### config.mk
export PLATFORM = asap7
export DESIGN_NAME = mandel_view_ctrl
export DESIGN_NICKNAME = d
export VERILOG_FILES = /design/src/rtl/mandel_pkg.sv /design/src/rtl/btn_debounce.sv /design/src/rtl/mandel_view_ctrl.sv
export SDC_FILE = /design/constraint.sdc
export NUM_CORES = 1
export LEC_CHECK = 0
export ABC_AREA = 1
export ABC_CLOCK_PERIOD_IN_PS = 670
export BUFFER_PORTS_ARGS = -buffer_cell BUFx3_ASAP7_75t_R
export CORE_ASPECT_RATIO = 1.4
export CORE_UTILIZATION = 45
export CORNER = TC
export DETAILED_ROUTE_END_ITERATION = 12
export PLACE_DENSITY_LB_ADDON = 0.15
export SLEW_MARGIN = 0
export SYNTH_ARGS = -nofsm -noshare
export SYNTH_HDL_FRONTEND = slang
export SYNTH_SLANG_ARGS = --single-unit
### constraint.sdc
# times in ps, capacitances in fF
create_clock -name i_clk -period 670 [get_ports i_clk]
set_clock_uncertainty 20 [all_clocks]
set_input_delay 33.5 -clock i_clk [delete_from_list [all_inputs] [get_ports i_clk]]
set_output_delay 33.5 -clock i_clk [all_outputs]
set_load 5 [all_outputs]
### src/rtl/mandel_pkg.sv
// mandel_pkg
// Shared definitions for the Mandelbrot view controller: controller state
// encoding, zoom register width and the bit position of each board button
// inside the button vectors.
package mandel_pkg;

  typedef enum logic [1:0] {
    IDLE,
    WAIT_VSYNC,
    START,
    RENDER
  } view_state_e;

  localparam int ZOOM_W = 3;

  localparam int NUM_BTNS  = 4;
  localparam int BTN_LEFT  = 0;
  localparam int BTN_RIGHT = 1;
  localparam int BTN_ZIN   = 2;
  localparam int BTN_ZOUT  = 3;

endpackage

### src/rtl/btn_debounce.sv
// btn_debounce
// Brings one raw board button into the clock domain through a two-flop
// synchronizer, debounces it and emits a one-cycle pulse on every accepted
// rising edge of the debounced level.
// Ports:
//   i_clk   clock
//   i_rst   synchronous active-high reset (counter and level cleared)
//   i_btn   raw asynchronous button level
//   o_rise  one-cycle pulse when the debounced level goes 0 -> 1
module btn_debounce #(
  parameter int DEBOUNCE_CYCLES = 250000
) (
  input  logic i_clk,
  input  logic i_rst,
  input  logic i_btn,
  output logic o_rise
);

  localparam int CNT_W = (DEBOUNCE_CYCLES > 1) ? $clog2(DEBOUNCE_CYCLES) : 1;
  localparam logic [CNT_W-1:0] CNT_LAST = CNT_W'(DEBOUNCE_CYCLES - 1);

  logic             sync1_q, sync1_d;
  logic             sync2_q, sync2_d;
  logic [CNT_W-1:0] cnt_q, cnt_d;
  logic             level_q, level_d;
  logic             rise_q, rise_d;

  // The counter only runs while the synchronized input disagrees with the
  // accepted level; any return to agreement (a bounce) restarts it, so the
  // level flips only after DEBOUNCE_CYCLES consecutive disagreeing samples.
  always_comb begin
    sync1_d = i_btn;
    sync2_d = sync1_q;
    cnt_d   = '0;
    level_d = level_q;
    if (sync2_q != level_q) begin
      if (cnt_q == CNT_LAST) begin
        level_d = sync2_q;
      end else begin
        cnt_d = cnt_q + CNT_W'(1);
      end
    end
    rise_d = level_d & ~level_q;
  end

  always_ff @(posedge i_clk) begin
    if (i_rst) begin
      sync1_q <= 1'b0;
      sync2_q <= 1'b0;
      cnt_q   <= '0;
      level_q <= 1'b0;
      rise_q  <= 1'b0;
    end else begin
      sync1_q <= sync1_d;
      sync2_q <= sync2_d;
      cnt_q   <= cnt_d;
      level_q <= level_d;
      rise_q  <= rise_d;
    end
  end

  assign o_rise = rise_q;

endmodule

### src/rtl/mandel_view_ctrl.sv
// mandel_view_ctrl
// Frame-synchronous view controller for the Mandelbrot renderer. Debounced
// button presses are latched as sticky pending events, applied together to
// the view registers at the next vertical-sync rising edge, and followed by a
// one-cycle render start pulse; the controller then waits for render done.
// Ports:
//   i_clk          pixel clock
//   i_rst          synchronous active-high reset
//   i_v_sync       vertical sync level (rising edge = frame boundary)
//   btn0..btn3     raw buttons: pan left, pan right, zoom in, zoom out
//   i_render_done  renderer finished (level, only looked at in RENDER)
//   o_start        one-cycle render start pulse
//   o_center_x     signed view centre x
//   o_zoom         zoom level 0..ZOOM_MAX
//   o_busy         high while starting or rendering
module mandel_view_ctrl
  import mandel_pkg::*;
#(
  parameter int DEBOUNCE_CYCLES = 250000,
  parameter int COORD_W         = 16,
  parameter int PAN_STEP        = 4096,
  parameter int ZOOM_MAX        = 7
) (
  input  logic               i_clk,
  input  logic               i_rst,
  input  logic               i_v_sync,
  input  logic               btn0,
  input  logic               btn1,
  input  logic               btn2,
  input  logic               btn3,
  input  logic               i_render_done,
  output logic               o_start,
  output logic [COORD_W-1:0] o_center_x,
  output logic [ZOOM_W-1:0]  o_zoom,
  output logic               o_busy
);

  localparam logic [COORD_W:0]   STEP_EXT = (COORD_W + 1)'(PAN_STEP);
  localparam logic [COORD_W-1:0] CX_MAX   = {1'b0, {(COORD_W - 1){1'b1}}};
  localparam logic [COORD_W-1:0] CX_MIN   = {1'b1, {(COORD_W - 1){1'b0}}};
  localparam logic [ZOOM_W-1:0]  ZOOM_TOP = ZOOM_W'(ZOOM_MAX);

  logic [NUM_BTNS-1:0] btn_raw;
  logic [NUM_BTNS-1:0] btn_rise;

  view_state_e         state_q, state_d;
  logic [NUM_BTNS-1:0] pend_q, pend_d;
  logic                pend_init_q, pend_init_d;
  logic                v_sync_q, v_sync_d;
  logic [COORD_W-1:0]  center_q, center_d;
  logic [ZOOM_W-1:0]   zoom_q, zoom_d;

  logic                vsync_rise;
  logic                apply;
  logic [COORD_W:0]    step;
  logic [COORD_W:0]    center_ext;
  logic [COORD_W:0]    center_sum;
  logic [COORD_W-1:0]  center_new;
  logic [ZOOM_W-1:0]   zoom_new;

  assign btn_raw = {btn3, btn2, btn1, btn0};

  for (genvar gi = 0; gi < NUM_BTNS; gi++) begin : g_btn
    btn_debounce #(
      .DEBOUNCE_CYCLES(DEBOUNCE_CYCLES)
    ) u_btn_debounce (
      .i_clk (i_clk),
      .i_rst (i_rst),
      .i_btn (btn_raw[gi]),
      .o_rise(btn_rise[gi])
    );
  end

  assign vsync_rise = i_v_sync & ~v_sync_q;
  assign apply      = (state_q == WAIT_VSYNC) && vsync_rise;

  always_ff @(posedge i_clk) begin
    if (i_rst) begin
      state_q <= IDLE;
    end else begin
      state_q <= state_d;
    end
  end

  always_comb begin
    state_d = state_q;
    unique case (state_q)
      IDLE:       if ((|pend_q) || pend_init_q) state_d = WAIT_VSYNC;
      WAIT_VSYNC: if (vsync_rise) state_d = START;
      START:      state_d = RENDER;
      RENDER:     if (i_render_done) state_d = IDLE;
      default:    state_d = IDLE;
    endcase
  end

  always_comb begin
    o_start = (state_q == START);
    o_busy  = (state_q == START) || (state_q == RENDER);
  end

  // The view update is built one bit wider than the coordinate so that an
  // overflow shows up as the two top bits disagreeing; the sign of the wide
  // result then says which rail to clamp to. Opposing requests cancel.
  always_comb begin
    step       = STEP_EXT >> zoom_q;
    center_ext = {center_q[COORD_W-1], center_q};
    center_sum = center_ext;
    if (pend_q[BTN_RIGHT] && !pend_q[BTN_LEFT]) begin
      center_sum = center_ext + step;
    end else if (pend_q[BTN_LEFT] && !pend_q[BTN_RIGHT]) begin
      center_sum = center_ext - step;
    end

    if (center_sum[COORD_W] != center_sum[COORD_W-1]) begin
      center_new = center_sum[COORD_W] ? CX_MIN : CX_MAX;
    end else begin
      center_new = center_sum[COORD_W-1:0];
    end

    zoom_new = zoom_q;
    if (pend_q[BTN_ZIN] && !pend_q[BTN_ZOUT] && (zoom_q < ZOOM_TOP)) begin
      zoom_new = zoom_q + ZOOM_W'(1);
    end else if (pend_q[BTN_ZOUT] && !pend_q[BTN_ZIN] && (zoom_q != '0)) begin
      zoom_new = zoom_q - ZOOM_W'(1);
    end
  end

  // Pending bits accumulate until the frame boundary consumes them; a press
  // that lands in the very cycle of the apply is kept for the next frame.
  always_comb begin
    v_sync_d    = i_v_sync;
    pend_d      = apply ? btn_rise : (pend_q | btn_rise);
    pend_init_d = apply ? 1'b0 : pend_init_q;
    center_d    = apply ? center_new : center_q;
    zoom_d      = apply ? zoom_new : zoom_q;
  end

  always_ff @(posedge i_clk) begin
    if (i_rst) begin
      pend_q      <= '0;
      pend_init_q <= 1'b1;
      v_sync_q    <= 1'b0;
      center_q    <= '0;
      zoom_q      <= '0;
    end else begin
      pend_q      <= pend_d;
      pend_init_q <= pend_init_d;
      v_sync_q    <= v_sync_d;
      center_q    <= center_d;
      zoom_q      <= zoom_d;
    end
  end

  assign o_center_x = center_q;
  assign o_zoom     = zoom_q;

endmodule
==> results by group, run 1 <==
STA
  – Period utilization: 76.4%
  – Max-slew violations: 0
  – Worst slew pin tran: 166 ps
  – Fin. Hold Viols: 0
  – Fin crit period: 512 ps
  – Max Freq: 1950 MHz
  – RSZ-0062 raised after global routing: no
  – Final setup violation count: 0
  – Worst slew margin: 48.2%
  – Setup TNS: 0 ps

Setup path
  – CP max-delay cell: DFFHQNx1
  – Crit start category: flop
  – Largest delay contributor family on the critical path: simple AND/OR/NAND/NOR gates
  – CP max stage delay: 122 ps
  – Worst r2r dst: o_center_x[11]
  – CP cell instances: INVx11 > NAND2x1 > NOR2x1 > FAx1 > INVx1 > OAI21x1 > OAI21x1 > NAND2x2 > AOI21x1 > NAND2x2 > AND3x1 > AOI21x1
  – RR Startpoint: o_zoom[1]
  – Critical path class: reg -> reg
  – FF-to-FF setup slack: 158 ps
  – Critical path buffers and inverters: 2
  – Maximum fanout along the worst path: 9
  – FF-to-FF path depth: 12
  – Required @ worst endpoint: 720 ps
  – Worst path arrival time: 562 ps
  – Worst setup EP type: flop

Synthesis
  – Adder-Cell Fraction of Synth Area: 1.47%
  – Post-Synthesis Cells: 775
  – Most frequent cell after synthesis: INVx1
  – Simple-Gate Fraction of Synth Area: 31.8%
  – Synthesized Nets: 787
  – Warnings from Yosys: 1
  – Dominant register cell in the synthesized netlist: DFFHQNx1
  – Largest cells by area after synthesis: DFFHQNx1, NAND2x1, AND3x1, INVx1, AOI21x1
  – Seq cells post-synth: 113
  – Fraction of registers with async set/reset: 0%
  – Compound-cell area share of the yosys netlist: 18.6%
  – Synth cell types: 40
  – Post-synth top area share: 35.4%
  – Mapped Avg Cell Area: 0.120 sq um
  – Post-synthesis sequential area ratio: 35.4%
  – Synth Cell Area: 93.2 sq um
  – Combinational family with the most area after synthesis: simple AND/OR/NAND/NOR gates
  – Xor and xnor area share after synthesis: 3.44%
  – Commonest cells post-synth: INVx1, DFFHQNx1, NAND2x1
  – Post-synth top area cell: DFFHQNx1

Cells and area
  – Area growth from synthesis to layout: 11.6%
  – Number of fill cells in the layout: 1065
  – Final net count: 840
  – Share of cells above drive strength 1: 22.1%
  – N_diodes: 0

Clocking
  – Setup Buffers After CTS: 0
  – CTS hold repair buffers: 23
  – H-tree depth: 4
  – CTS max path bufs: 2
  – PostCTS Resize Cnt: 0
  – Clk Latency, worst-skew pair: 83 ps
  – Clock Sink Count: 113
  – CTS tree: done
  – CTS Buf Count: 17
  – Clk slew on worst S/H paths: 14 ps
  – Clk root buf: BUFx4

Detailed routing
  – Drt total wl: 1.56 mm
  – DR pass1 iterations: 4
  – Routed wire per std cell: 1.62 microns
  – Number of DRC markers in iteration 0: 102
  – Remaining DRCs: 0
  – Post-DRT Antenna Nets: 0
  – Via-to-Cell Ratio: 6.30
  – Vias: 6077

Place
  – PortBufs: 28
  – Placer Congestion: 0.611
  – Detail Placement HPWL: 1.22 mm

Power and ir drop
  – Clk pwr share: 50.7%
  – Reported leakage power: 99.6 nW
  – Pwr Total: 0.440 mW
  – Switching Share: 20.1%
  – Sw Pwr: 0.0885 mW
  – VDD IR max: 0.00223 V
  – Sequential power share: 46.4%
  – PD cells: 4230 nW/um^2
  – Logic gate share of total power: 3.0%
  – Int Pwr: 0.352 mW

Global routing
  – Number of global-route vias before repair: 5962
  – First-pass GRT wire length: 2.65 mm
  – Remaining Overflow, GRT: 0
  – GRT Total Usage: 7.52%
  – Largest net degree at the start of global routing: 23

Die
  – Core area: 202 sq um
  – Number of placement rows: 62
  – Die height: 19.0 microns
  – Starting density of the core: 46.0%
  – Ports: 29
  – Die Wd: 14.2 microns
  – Die area: 269 sq um

Status
  – Outcome: complete, no violations

Worst hold path
  – Worst Hold Path Cells: 5
  – Hold path endpoint: state_q[0]
  – HP Class: in -> reg
  – HP Start: i_render_done

Job
  – Max-cap viol count: 0
kinds of logic after synthesis:
family                     after synthesis
and+or+nand+nor                        312
AOI/OAI and AO/OA                      162
buffers and inverters                  160
DFF                                    113
xor gates and xnor gates                20
adders and majority gates                8
registers in the layout, indices dropped and copies added (netlist names):
signal	cells
o_center_x	14
pend_init_q	1
pend_q	4
g_btn.u_btn_debounce.o_rise	4
o_zoom	3
state_q	2
g_btn.u_btn_debounce.sync2_q	4
g_btn.u_btn_debounce.level_q	4
v_sync_q	1
g_btn.u_btn_debounce.sync1_q	4
g_btn.u_btn_debounce.cnt_q	72
placed cells by master (no fill, tap or decap), drive strengths merged:
master    n
OR5       2
AO22      3
NAND3     8
NOR2     67
OAI21    32
AND5      6
AO21     52
NAND2    91
DFFHQN  113
INV     143
OA211     3
AND4      4
AOI21    49
XNOR2     2
OR4      10
OA21     19
FA        4
XOR2     18
AND3     72
OAI22     1
OR3      11
AOI211    2
BUF      82
AOI221    1
NOR3      6
AND2     35
MAJ       4
routing by layer:
metal	GRT usage, %	vias to the layer above	routed length [microns]
M3	16.6	202	859
M4	1.93	26	82
M1	-	2596	-
M7	0	-	0
M5	2.31	0	30
M6	0	0	0
M2	15.5	3253	592
layout make-up:
type                       count  area [sq um]  share of cell area, %
clock buffer                  29          4.86                   4.67
clock inverter                 2         0.146                  0.140
inverter                     141          6.53                   6.28
multi-input combinational    502          51.6                   49.6
sequential                   113          33.0                   31.7
tap                          124          3.62                   3.48
timing repair buffer          53          4.30                   4.14
stage by stage:
stage               worst slack [ps]  std cells  utilization (%)  hold WS, ps  area (sq um)
floorplan                        240        775                -         20.5          93.2
global placement                 171        910             48.1         28.5          97.3
detailed placement               164        910             48.1         28.9          97.3
CTS                              156        964             51.4       0.0389           104
global route                     136        964             51.4        0.611           104
finish                           158        964             51.4         2.61           104
how the worst max path moves through the flow:
stage | start | end | depth (start not counted)
final | o_zoom[1] | o_center_x[11] | 12
after global routing | o_zoom[1] | o_center_x[11] | 12
after CTS | o_zoom[1] | o_center_x[11] | 12
after detailed placement | o_zoom[1] | o_center_x[8] | 12
after global placement | o_zoom[1] | o_center_x[8] | 12
after floorplan | o_zoom[2] | o_center_x[12] | 14
worst min-delay path, stage by stage:
cell and delay, ps:
BUFx2 13, BUFx3 15, INVx1 7, AND3x1 17, OA211x2 31
power by group through the flow:
stage	sequential (mW)	combinational [mW]	clock [mW]
6_report	0.204	0.0130	0.223
5_1_grt	0.204	0.0138	0.233
4_1_cts	0.204	0.0132	0.226
3_5_place_dp	0.210	0.0110	0
3_3_place_gp	0.210	0.0109	0
2_1_floorplan	0.210	0.00875	0
Power figures use the tool's default switching activity.
==> inputs of run 2 (changes only) <==
--- a/config.mk
+++ b/config.mk
@@ -6,7 +6,7 @@
 export NUM_CORES = 1
 export LEC_CHECK = 0
 export ABC_AREA = 1
-export ABC_CLOCK_PERIOD_IN_PS = 670
+export ABC_CLOCK_PERIOD_IN_PS = 490
 export BUFFER_PORTS_ARGS = -buffer_cell BUFx3_ASAP7_75t_R
 export CORE_ASPECT_RATIO = 1.4
 export CORE_UTILIZATION = 45
==> constraint.sdc (replaced) <==
# times in ps, capacitances in fF
create_clock -name i_clk -period 490 [get_ports i_clk]
set_clock_uncertainty 20 [all_clocks]
set_input_delay 24.5 -clock i_clk [delete_from_list [all_inputs] [get_ports i_clk]]
set_output_delay 24.5 -clock i_clk [all_outputs]
set_load 5 [all_outputs]
==> results by group, run 2 (synthesized netlist as in run 1, its figures left out) <==
Status
  – Outcome: finished with violations
  – Failing checks: negative hold slack

STA
  – Worst slew pin tran: 137 ps (-29.0 ps)
  – Worst slew margin: 57.3% (+9.1 points)
  – Setup TNS: 0 ps (unchanged)
  – Fin crit period: 462 ps (-50.3 ps)
  – Final setup violation count: 0 (unchanged)
  – RSZ-0062 raised after global routing: no
  – Fin. Hold Viols: 1 (+1)
  – Period utilization: 94.2% (+18 points)
  – Max-slew violations: 0 (unchanged)
  – Final WS setup: 28.4 ps (-130 ps)
  – Max Freq: 2170 MHz (+11%)
  – WHS: -0.145 ps (-2.76 ps)

Clocking
  – Setup Buffers After CTS: 0 (unchanged)
  – Clk slew on worst S/H paths: 14 ps (about the same)
  – Clk root buf: BUFx4
  – Clk Latency, worst-skew pair: 84 ps (about the same)
  – CTS tree: done
  – CTS Buf Count: 17 (unchanged)
  – Clock Sink Count: 113 (unchanged)
  – CTS max path bufs: 2 (unchanged)
  – H-tree depth: 4 (unchanged)

Worst hold path
  – HP Start: i_rst
  – Worst Hold Path Cells: 5 (unchanged)
  – HP Class: in -> reg
  – Hold path endpoint: o_center_x[4]

Cells and area
  – Share of cells above drive strength 1: 22.7% (+0.58 points)
  – Max reg flops: 72 (unchanged)
  – Number of fill cells in the layout: 1044 (-2.0%)
  – Most common cell after layout, fill and taps aside: INVx1
  – Fin util: 51.7% (+0.32 points)
  – N_diodes: 0 (unchanged)
  – Area growth from synthesis to layout: 12.3%
  – Final net count: 845 (+0.60%)
  – Non-filler instance count after layout: 969 (+0.52%)
  – Most frequent cells in the layout: INVx1, DFFHQNx1, NAND2x1
  – Reg with most FFs: g_btn.u_btn_debounce.cnt_q

Place
  – Placer Congestion: 0.605 (-0.92%)
  – Detail Placement HPWL: 1.25 mm (+2.9%)
  – Placed Cells: 914 (+0.44%)
  – PortBufs: 28 (unchanged)
  – Worst slack at placement: 18.1 ps (-146 ps)

Power and ir drop
  – Pwr Total: 0.613 mW (+39%)
  – VDD IR max: 0.00264 V (+18%)
  – PD cells: 5860 nW/um^2 (+38%)
  – Reported leakage power: 101 nW (+1.3%)

Setup path
  – Crit start category: flop
  – Required @ worst endpoint: 541 ps (-179 ps)
  – Maximum fanout along the worst path: 9 (unchanged)
  – CP cell instances: BUFx3 > INVx11 > NAND2x1 > NOR2x1 > FAx1 > INVx1 > OAI21x1 > OAI21x1 > NAND2x2 > AOI21x1 > NAND2x2 > AND3x1 > AOI21x1
  – RR Startpoint: o_zoom[1]
  – Critical path class: reg -> reg
  – CP max stage delay: 72 ps (-50 ps)
  – Worst r2r dst: o_center_x[5]
  – Worst setup EP type: flop
  – CP max-delay cell: AND3x1
  – FF-to-FF path depth: 13 (+1)
  – FF-to-FF setup slack: 28 ps (-130 ps)
  – Worst path arrival time: 513 ps (-50 ps)

Die
  – Die Wd: 14.2 microns (unchanged)
  – Die height: 19.0 microns (unchanged)
  – Number of placement rows: 62 (unchanged)
  – Starting density of the core: 46.0% (unchanged)
  – Die area: 269 sq um (unchanged)
  – Core area: 202 sq um (unchanged)
  – Ports: 29 (unchanged)

Detailed routing
  – Remaining DRCs: 0 (unchanged)
  – M2 WL: 587 microns (-0.84%)
  – Number of DRC markers in iteration 0: 67 (-34%)
  – DR pass1 iterations: 4 (unchanged)
  – M4 wire length: 90 microns (+9.8%)
  – Vias: 6223 (+2.4%)
  – M3 wire length: 861 microns (+0.23%)
  – Via-to-Cell Ratio: 6.42 (+1.9%)
  – Routed wire per std cell: 1.63 microns (+0.63%)
  – Drt total wl: 1.58 mm (+1.2%)
  – Post-DRT Antenna Nets: 0 (unchanged)

Job
  – Max-cap viol count: 0 (unchanged)

Global routing
  – First-pass GRT wire length: 2.70 mm (+1.8%)
  – Largest net degree at the start of global routing: 24 (+4.3%)
  – Remaining Overflow, GRT: 0 (unchanged)
  – GRT Total Usage: 7.63% (+0.11 points)
  – Number of global-route vias before repair: 6130 (+2.8%)
-- run 2: how the worst max path moves through the flow --
| stage | from | endpoint | depth (start not counted) |
|---|---|---|---|
| finish | o_zoom[1] | o_center_x[5] | 13 |
| CTS | o_zoom[0] | o_center_x[5] | 12 |
| global route | o_zoom[1] | o_center_x[5] | 13 |
| detailed placement | o_zoom[0] | o_center_x[5] | 12 |
| floorplan | o_zoom[2] | o_center_x[12] | 14 |
| global placement | o_zoom[0] | o_center_x[5] | 12 |
-- run 2: cell type report --
type / instances / area (sq um) / area share, %
Clock buffer: 30 / 5.15 / 4.92
Clock inverter: 1 / 0.0729 / 0.0697
Inverter: 141 / 6.53 / 6.24
Multi-Input combinational cell: 502 / 51.6 / 49.3
Sequential cell: 113 / 33.0 / 31.5
Tap cell: 124 / 3.62 / 3.46
Timing Repair Buffer: 58 / 4.72 / 4.51
-- run 2: power breakdown --
group	total [mW]	switching [mW]	internal (mW)
logic	0.0183	0.00996	0.00827
registers	0.279	0.00171	0.277
clock network	0.316	0.108	0.208
-- run 2: metrics by stage --
step | hold slack, ps | area, sq um
global route | 0.517 | 105
global placement | 27.1 | 97.7
detailed placement | 27.1 | 97.7
floorplan | 11.5 | 93.2
CTS | 0.620 | 105
finish | -0.145 | 105
-- run 2: metal layers --
metal  part of all wire (%)  GRT usage [%]
M2                       37           15.2
M3                       54           16.8
M5                      2.7           2.33
M4                      5.7           2.50
M6                        0              0
M7                        0              0
-- run 2: worst max-delay path, delay by kind of cell (launching register included) --
| family | cells | cell delay [ps] |
|---|---|---|
| simple gates | 5 | 170 |
| flops | 1 | 49 |
| buf+inv | 3 | 78 |
| fa+ha+maj | 1 | 50 |
| compound gates | 4 | 74 |
-- run 2: timing repair --
item,in CTS,in global routing
gates resized for setup,0,1
hold endpoints to repair,35,0
hold buffers,24,0
endpoints found under the setup margin,0,9
